`src/rtl/mux_scan_ctrl.sv`:
```
// rtl/mux_scan_ctrl.sv - select sequencer that serialises a 16:1 mux output into strobes and a word
//
// Steps the mux select through every input index once per frame, holds each index for
// DWELL cycles, then samples mux_out. Each sample is emitted as a one-cycle strobe with
// its index, and is also written into the reassembled word.
//
// Parameters:
//   SEL_W      select width; N = 2**SEL_W inputs scanned per frame
//   DWELL      cycles sel is held per index before sampling (>= 1)
//   MSB_FIRST  0: scan 0..N-1, 1: scan N-1..0
//
// Ports:
//   clk        rising-edge clock
//   rst        synchronous active-high reset; aborts a frame without a done pulse
//   start      frame request, honoured only while idle
//   mux_out    mux output bit under control
//   pause      (MUX_SCAN_PAUSE_EN only) freezes an active scan
//   sel        registered mux select
//   busy       high from start acceptance until done is asserted
//   bit_valid  one-cycle strobe qualifying bit_data/bit_idx
//   bit_data   sampled mux_out
//   bit_idx    index bit_data was sampled at
//   word       reassembled word, word[i] = sample taken at sel=i
//   done       one-cycle pulse coincident with the last bit_valid
//
// Build option: define MUX_SCAN_PAUSE_EN to add the pause input.

module mux_scan_ctrl #(
    parameter int SEL_W     = 4,
    parameter int DWELL     = 1,
    parameter bit MSB_FIRST = 1'b0
) (
    input  logic                    clk,
    input  logic                    rst,
    input  logic                    start,
    input  logic                    mux_out,
`ifdef MUX_SCAN_PAUSE_EN
    input  logic                    pause,
`endif
    output logic [SEL_W-1:0]        sel,
    output logic                    busy,
    output logic                    bit_valid,
    output logic                    bit_data,
    output logic [SEL_W-1:0]        bit_idx,
    output logic [(2**SEL_W)-1:0]   word,
    output logic                    done
);

    localparam int N     = 2**SEL_W;
    localparam int CNT_W = (DWELL > 1) ? $clog2(DWELL) : 1;

    localparam logic [SEL_W-1:0] FIRST_IDX = MSB_FIRST ? SEL_W'(N-1) : '0;
    localparam logic [SEL_W-1:0] LAST_IDX  = MSB_FIRST ? '0 : SEL_W'(N-1);
    localparam logic [CNT_W-1:0] CNT_LAST  = CNT_W'(DWELL-1);

    typedef enum logic {
        IDLE = 1'b0,
        SCAN = 1'b1
    } state_t;

    state_t             state_q, state_d;
    logic [SEL_W-1:0]   sel_q, sel_d;
    logic [CNT_W-1:0]   cnt_q, cnt_d;
    logic               busy_q, busy_d;
    logic               bit_valid_q, bit_valid_d;
    logic               bit_data_q, bit_data_d;
    logic [SEL_W-1:0]   bit_idx_q, bit_idx_d;
    logic [N-1:0]       word_q, word_d;
    logic               done_q, done_d;
    logic               paused;

`ifdef MUX_SCAN_PAUSE_EN
    assign paused = pause;
`else
    assign paused = 1'b0;
`endif

    always_comb begin
        state_d     = state_q;
        sel_d       = sel_q;
        cnt_d       = cnt_q;
        busy_d      = busy_q;
        bit_valid_d = 1'b0;
        bit_data_d  = bit_data_q;
        bit_idx_d   = bit_idx_q;
        word_d      = word_q;
        done_d      = 1'b0;

        case (state_q)
            IDLE: begin
                if (start) begin
                    state_d = SCAN;
                    sel_d   = FIRST_IDX;
                    busy_d  = 1'b1;
                    cnt_d   = '0;
                    word_d  = '0;
                end
            end
            SCAN: begin
                // pause freezes sel and the dwell count, so no sample can fire
                if (!paused) begin
                    if (cnt_q == CNT_LAST) begin
                        cnt_d          = '0;
                        bit_valid_d    = 1'b1;
                        bit_data_d     = mux_out;
                        bit_idx_d      = sel_q;
                        word_d[sel_q]  = mux_out;
                        if (sel_q == LAST_IDX) begin
                            // sel holds at the last index; it never wraps mid-frame
                            done_d  = 1'b1;
                            busy_d  = 1'b0;
                            state_d = IDLE;
                        end else if (MSB_FIRST) begin
                            sel_d = sel_q - SEL_W'(1);
                        end else begin
                            sel_d = sel_q + SEL_W'(1);
                        end
                    end else begin
                        cnt_d = cnt_q + CNT_W'(1);
                    end
                end
            end
            default: state_d = IDLE;
        endcase
    end

    always_ff @(posedge clk) begin
        if (rst) begin
            state_q     <= IDLE;
            sel_q       <= '0;
            cnt_q       <= '0;
            busy_q      <= 1'b0;
            bit_valid_q <= 1'b0;
            bit_data_q  <= 1'b0;
            bit_idx_q   <= '0;
            word_q      <= '0;
            done_q      <= 1'b0;
        end else begin
            state_q     <= state_d;
            sel_q       <= sel_d;
            cnt_q       <= cnt_d;
            busy_q      <= busy_d;
            bit_valid_q <= bit_valid_d;
            bit_data_q  <= bit_data_d;
            bit_idx_q   <= bit_idx_d;
            word_q      <= word_d;
            done_q      <= done_d;
        end
    end

    assign sel       = sel_q;
    assign busy      = busy_q;
    assign bit_valid = bit_valid_q;
    assign bit_data  = bit_data_q;
    assign bit_idx   = bit_idx_q;
    assign word      = word_q;
    assign done      = done_q;

endmodule

```
`config.mk`:
```
export PLATFORM = ihp-sg13g2
export DESIGN_NAME = mux_scan_ctrl
export DESIGN_NICKNAME = d
export VERILOG_FILES = /design/src/rtl/mux_scan_ctrl.sv
export SDC_FILE = /design/constraint.sdc
export NUM_CORES = 1
export LEC_CHECK = 0
export BUFFER_PORTS_ARGS = -buffer_cell sg13g2_buf_2
export CAP_MARGIN = 25
export CORE_MARGIN = 20
export CORE_UTILIZATION = 40
export DETAILED_ROUTE_END_ITERATION = 7
export SYNTH_ARGS = -nofsm -noshare
export SYNTH_HDL_FRONTEND = slang
export SYNTH_SLANG_ARGS = --single-unit
```
`constraint.sdc`:
```
create_clock -name clk -period 1 [get_ports clk]
set_input_delay 0 -clock clk [delete_from_list [all_inputs] [get_ports clk]]
set_output_delay 0 -clock clk [all_outputs]
set_load 0.02 [all_outputs]
```
After elaboration in Yosys (flattened, before gate mapping) --
Index checks and enable logic that the tools add are counted. Widths: inputs -> output; s select.
Word-level totals: flip-flop bits (word level) 30, input bits 4, output and inout bits 28
Operators by class: add/subtract/negate cells 2, order comparisons 2, eq/ne operators 5, multiplexer cells 23, bitwise logic cells 2, reductions and logical operators 7
Operators with widths (number):
- $mux 16 | 2
- $pmux 16 s2 | 1
- $bwmux 16 | 1
- $mux 4 | 3
- $mux 1 | 11
- $pmux 4 s2 | 1
- $ne 2x2->1 const B | 3
- $pmux 1 s2 | 3
- $reduce_and 3->1 | 2
- $lt 4x5->1 const B | 1
- $add 4x1->4 const B | 1
- $demux 1 s4 | 1
- $eq 4x4->1 const B | 1
- $ge 4x1->1 const B | 1
- $reduce_and 2->1 | 2
- $reduce_or 3->1 | 1
- $ne 2x1->1 const B | 1
- $not 1->1 | 2
- $reduce_or 2->1 | 1
- $add 1x1->1 const B | 1
- $logic_and 1x1->1 | 1

Longest topological paths before layout --
Gate-level depths: netlist of run 1.
word-level depth 7, mapped depth 5, gate-level depth less buffers 3

Worst setup path after synthesis of run 1 --
No wires, ideal clock.
kind register -> register, start reg sel_q[2] (netlist: sel[2]), end reg word_q[4] (netlist: word[4]), setup time 0.122 ns, arrival time 0.778 ns, slack 0.100 ns, cell stages (with the launch flop) 5, path buffers 1, clock period less this slack 0.900 ns, path through dfrbpq_1 -> buf_4 -> nand2b_1 -> nor3_1 -> mux2_1
On the way: longest elaborated chain between the ends 7, elaborated cells on any way between the ends 8
RTL lines:
- start: declaration | line 62 | logic [SEL_W-1:0] sel_q, sel_d;
- start signal: assignment | line 140 | sel_q <= sel_d;
- $lt 4x5->1 (not written as such) or $ge 4x1->1 (tied branches) | line 107 | word_d[sel_q] = mux_out;
- $logic_and 1x1->1 (not written as such) | line 107
- $mux 1 (not written as such) | line 107
- $demux 1 s4 * | line 107
- $bwmux 16 * | line 107
- $mux 16 * | line 102 | if (cnt_q == CNT_LAST) begin
- $pmux 16 s2 * | line 89 | case (state_q)
- end signal: assignment | line 146 | word_q <= word_d;
- end: declaration | line 68 | logic [N-1:0] word_q, word_d;
Mark *: on every way between the ends. The rest lies on a longest branch, timed or not. The select of a mux whose other input is x is not followed. A chain may end at the register's enable or synchronous reset.

Worst setup path after layout of run 1 --
start reg sel_q[0] (netlist: sel[0]), end reg done_q (netlist: done)
On the way: longest elaborated chain between the ends 2
RTL lines:
- $eq 4x4->1 | line 108 | if (sel_q == LAST_IDX) begin
- $mux 1 | line 108
- end signal: assignment | line 147 | done_q <= done_d;
- end: declaration | line 69 | logic done_q, done_d;
No other way between the ends.

==> results.yml, run 1 <==
run_status:
  status: "finished, final reports clean"
logic_synthesis:
  ys_types: 21
  synth.most_common_cell: "dfrbpq_1"
  yosys_warnings: 1
  yosys.area.top_type: "dfrbpq_1"
  synth_cells: 154
  synthTopCellsByCount: "dfrbpq_1, nor3_1, inv_1"
  yosysTopAreaCellShare_pct: 53.2
  synthesis.area_um2: 2670
  syn_area_per_cell_um2: 17.3
  yosys-top-cells-area: "dfrbpq_1, mux2_1, nor3_1"
  ys_seq_area_share_pct: 53.2
  synth_ff_type: "dfrbpq_1"
  yosys_register_bits: 29
power_and_ir_drop:
  p_leak_nw: 183
  ir_worst_vdd_mv: 2.85
  finalPower_w: 0.00235
  powerDensity_nw_per_um2: 701
setup_path:
  required_ps: 1090
  cp-start-kind: "flop"
  worstPathArrival_ps: 1030
  cp_max_fo: 7
  setup.worst_path.end_class: "flop"
  cpMaxStageDelayCell: "dfrbpq_1"
  crit_type: "reg -> reg"
  cp_common_cell: "buf_1"
  path_cells: "buf_1 > nand4_1 > buf_2 > buf_1 > nor2_1"
  cpPeakStageDelay_ps: 220
clock_network:
  cts-htree-levels: 3
  insertion_delay_ps: 220
  clockBufferDepth: 2
  cts_buffers: 9
  clock_sinks: 29
  path_clk_slew_ps: 40
  cts_tree: "done"
  ctsRootBufferMaster: "buf_4"
timing:
  rsz0062_at_grt: "yes"
  drv_fanout: 0
  setup_slack_ps: 62.0
  tightest_slew_ps: 187
  tns_ps: 0
  min_period_ps: 938
  max_freq_mhz: 1070
  slew_headroom_pct: 92.5
  slew_violations: 0
  finalCritPeriodShare_pct: 93.8
  finalHoldViolCount: 0
  skew_ps: 4.05
  setup_viol: 0
detailed_routing:
  metal2Wirelength_um: 2690
  vias_per_cell: 5.15
  detail-route-antenna-nets: 0
  wl_metal4_um: 63
  first_pass_iters: 4
  drc_errors: 0
  vias: 1230
  routed_wl_um: 4920
  drt_iter0_markers: 71
  metal3_length_um: 2160
  post_drt_wl_per_cell_um: 20.6
die:
  dieArea_um2: 14800
  core_area_um2: 6130
  die_w_um: 122
  row_count: 20
  pin_count: 32
  initial_core_util_pct: 43.5
  n_tap_cell: 0
  die_h_um: 122
run:
  cap_viol_max_count: 0
final_layout:
  antenna_cells: 0
  nNetsFinal: 242
  n_fill_cell: 370
  fin_area_um2: 3360
  syn_to_final_growth_pct: 25.8
  finish.utilization_pct: 54.7
  drive_above_1_share_pct: 18.0
placement:
  postPlaceCellArea_um2: 3140
  place_worst_setup_slack_ps: 68.2
  gp_congestion: 0.501
  io_buffers: 31
  hpwl_um: 3790
global_routing:
  grt_pass1_wl_um: 7910
  grt_start_max_net_pins: 9
  antenna_found_initial: 0
  grt-ovfl-total: 0
  track_usage_pct: 5.04
  grt_pass1_vias: 1306
min_path:
  hold_class: "reg -> reg"
==> final cells by class <==
type,instances,area (um2),area share (%)
Inverter,20,109,3.24
Multi-Input combinational cell,92,969,28.9
Timing Repair Buffer,57,501,14.9
Clock inverter,3,16.3,0.486
Clock buffer,9,131,3.89
Tie cell,29,210,6.27
Sequential cell,29,1420,42.3
==> through the flow <==
step,cells,hold WS [ps]
after global routing,239,316
after global placement,222,172
after floorplan,182,106
final,239,306
after detailed placement,222,174
after CTS,237,304
==> worst paths after layout <==
kind | depth (start not counted) | slack (ps) | from | to
min reg2reg | 2 | 310 | bit_idx[3] | bit_idx[3]
max reg2reg | 5 | 60 | sel[0] | done
max | 5 | 60 | sel[0] | done
min | 2 | 310 | bit_idx[3] | bit_idx[3]
==> cells by family (layout without fill, tap and decap cells) <==
kind of cell	count (synthesis)	count (layout)	share of synthesized area [%]
simple gates	64	64	21.3
compound gates	12	12	4.08
mux	16	16	10.9
other cells	1	29	0.272
buf+inv	32	89	10.2
flops	29	29	53.2
==> report_power, final <==
| group | internal (W) | switching [W] |
|---|---|---|
| Sequential | 0.00159 | 0.00000921 |
| Clock | 0.000337 | 0.000280 |
| Combinational | 0.0000514 | 0.0000840 |
| Total | 0.00198 | 0.000373 |
==> state kept, by name, summed over array words and instances (netlist names) <==
register	count
bit_data	1
bit_idx	4
bit_valid	1
busy	1
done	1
sel	4
state_q	1
word	16
==> timing repair <==
item	CTS	global route
setup buffers	0	2
endpoints found under the setup margin	0	17
gates resized for setup	0	1
hold endpoints to repair	4	0
hold buffers	3	0
==> worst max-delay path, delay by kind of cell, from the launching register on <==
| kind | cells | cell delay (ps) |
|---|---|---|
| buf+inv | 3 | 370 |
| flops | 1 | 220 |
| simple gates | 2 | 220 |
==> layout by cell type (no fill, tap or decap) <==
cell type / n
dfrbpq_1: 29
a21oi_1: 10
nor2b_2: 1
nor2_1: 11
buf_1: 21
and2_1: 1
nand3_1: 1
buf_4: 9
tiehi: 29
nand2_1: 6
mux2_1: 16
nor3_1: 26
dlygate4sd3_1: 3
inv_1: 23
nand2b_1: 9
nor4_1: 3
o21ai_1: 2
nand3b_1: 2
nand4_1: 2
buf_2: 33
nor2b_1: 2
==> routing by layer <==
metal | GRT usage (%) | part of all wire [%] | vias up
Metal1 | - | - | 668
Metal2 | 12.6 | 55 | 540
Metal3 | 8.12 | 44 | 22
Metal4 | 0 | 1.3 | 0
Metal5 | 0 | 0 | -
No activity file was read; power rests on OpenSTA's default activity.
==> run 2, diff against run 1 <==
--- a/config.mk
+++ b/config.mk
@@ -10,6 +10,7 @@
 export CORE_MARGIN = 20
 export CORE_UTILIZATION = 40
 export DETAILED_ROUTE_END_ITERATION = 7
+export PLACE_DENSITY_LB_ADDON = 0.1
 export SYNTH_ARGS = -nofsm -noshare
 export SYNTH_HDL_FRONTEND = slang
 export SYNTH_SLANG_ARGS = --single-unit
==> results.yml, run 2 (synthesis gave the netlist of run 1 again) <==
setup_path:
  setup.worst_path.end_class: "flop"
  worstPathArrival_ps: 1040
  required_ps: 1110
  path_cells: "nand3b_1 > nor3_1 > mux2_1"
  cpMaxStageDelayCell: "dfrbpq_1"
  crit_type: "reg -> reg"
  cp-start-kind: "flop"
  crit_buf_inv: 0
  cp_top_family: "simple AND/OR/NAND/NOR gates"
  cpPeakStageDelay_ps: 260
  cp_max_fo: 8
clock_network:
  clockBufferDepth: 2
  ctsRootBufferMaster: "buf_4"
  cts-htree-levels: 3
  cts_buffers: 9
  cts_tree: "done"
  clock_sinks: 29
  insertion_delay_ps: 230
  path_clk_slew_ps: 40
run:
  cap_viol_max_count: 0
global_routing:
  track_usage_pct: 5.25
  grtUsagemetal2_pct: 13.8
  metal4_usage_pct: 0
  grt-ovfl-total: 0
  grt_start_max_net_pins: 9
  grt_pass1_wl_um: 8040
  grt_pass1_vias: 1324
  grt.busiest_layer: "Metal2"
  use_metal3_pct: 7.87
  antenna_found_initial: 0
detailed_routing:
  vias_per_cell: 5.08
  routed_wl_um: 5070
  first_pass_iters: 4
  vias: 1208
  detail-route-antenna-nets: 0
  drt_iter0_markers: 44
  post_drt_wl_per_cell_um: 21.3
  drc_errors: 0
die:
  row_count: 20
  n_tap_cell: 0
  core_area_um2: 6130
  pin_count: 32
  die_h_um: 122
  dieArea_um2: 14800
  initial_core_util_pct: 43.5
  die_w_um: 122
timing:
  tightest_slew_ps: 177
  finalCritPeriodShare_pct: 93.0
  rsz0062_at_grt: "no"
  min_period_ps: 930
  max_freq_mhz: 1080
  setup_viol: 0
  drv_fanout: 0
  slew_headroom_pct: 92.9
  tns_ps: 0
  finalHoldViolCount: 0
  slew_violations: 0
  skew_ps: 7.43
power_and_ir_drop:
  pwr-share-seq_pct: 67.7
  ir_worst_vdd_mv: 5.49
  powerDensity_nw_per_um2: 703
  pwr-share-clk_pct: 26.4
  combPwrFrac_pct: 5.8
  switchingPower_w: 0.000382
  p_int_w: 0.00198
  p_sw_share_pct: 16.1
  finalPower_w: 0.00236
  p_leak_nw: 179
final_layout:
  regArea_um2: 1420
  nNetsFinal: 241
  drive_above_1_share_pct: 18.5
  final_cell_mix: "buf_2, dfrbpq_1, tiehi, nor3_1, inv_1"
  largest_reg_flops: 16
  fin_area_um2: 3360
  multi_input_area_um2: 976
  stdcell_count: 238
  antenna_cells: 0
  n_fill_cell: 382
  syn_to_final_growth_pct: 26.0
  final_common_cell: "buf_2"
placement:
  gp_congestion: 0.496
  hpwl_um: 3980
  io_buffers: 31
  postPlaceCellArea_um2: 3180
  numPlacedInstances: 224
run_status:
  status: "finished, final reports clean"
min_path:
  hold_class: "in -> reg"
[run 2: cell types whose count changed in the layout (fill, tap and decap cells not counted), sizes merged]
cell	previous run	this run
dlygate4sd3	3	2
[run 2: area by class of cell]
| type | instances | share of cell area (%) |
|---|---|---|
| multi-input cells | 92 | 29.0 |
| clock buffers | 9 | 3.89 |
| repair buffers | 56 | 14.8 |
| inverters | 20 | 3.24 |
| flip-flops and latches | 29 | 42.3 |
| tie cells | 29 | 6.26 |
| clock inverters | 3 | 0.486 |
[run 2: path summary, 6_finish.rpt]
check | startpoint | to | slack (ps) | cells after the start
worst min-delay path | rst | word[15] | 80 | 3
worst min register to register | bit_data | bit_data | 310 | 2
worst max register to register | state_q | word[1] | 70 | 3
worst max-delay path | state_q | word[1] | 70 | 3
[run 2: metrics by stage]
stage / hold WS, ps / setup slack (ps) / utilization, %
6_report: 77.4 / 70.4 / 54.8
2_1_floorplan: 106 / 99.8 / -
4_1_cts: 76.0 / 46.5 / 54.7
3_3_place_gp: 183 / 85.5 / 51.8
5_1_grt: 75.1 / 7.69 / 54.8
3_5_place_dp: 191 / 69.9 / 51.8
[run 2: tightest hold or removal path: stages]
cell,delay [ps]
buf_2,100
nor3_1,60
mux2_1,110
[run 2: per-layer routing]
layer / vias up / wire, um / part of all wire [%]
Metal4: 0 / 70 / 1.4
Metal3: 13 / 2200 / 43
Metal2: 526 / 2800 / 55
Metal5: - / 0 / 0
Metal1: 669 / - / -
[run 2: power by group through the flow]
stage	Clock [W]	Sequential, W	Combinational (W)
after floorplan	0	0.00163	0.0000865
after global placement	0	0.00162	0.000132
after detailed placement	0	0.00162	0.000132
after CTS	0.000644	0.00160	0.000137
after global routing	0.000702	0.00160	0.000153
final	0.000625	0.00160	0.000138
[run 2: timing repair]
action | in CTS | in global routing
endpoints found under the setup margin | 0 | 2
endpoints found under the hold margin | 2 | 0
hold buffers | 2 | 0
resized for setup | 0 | 1
setup buffers | 0 | 0
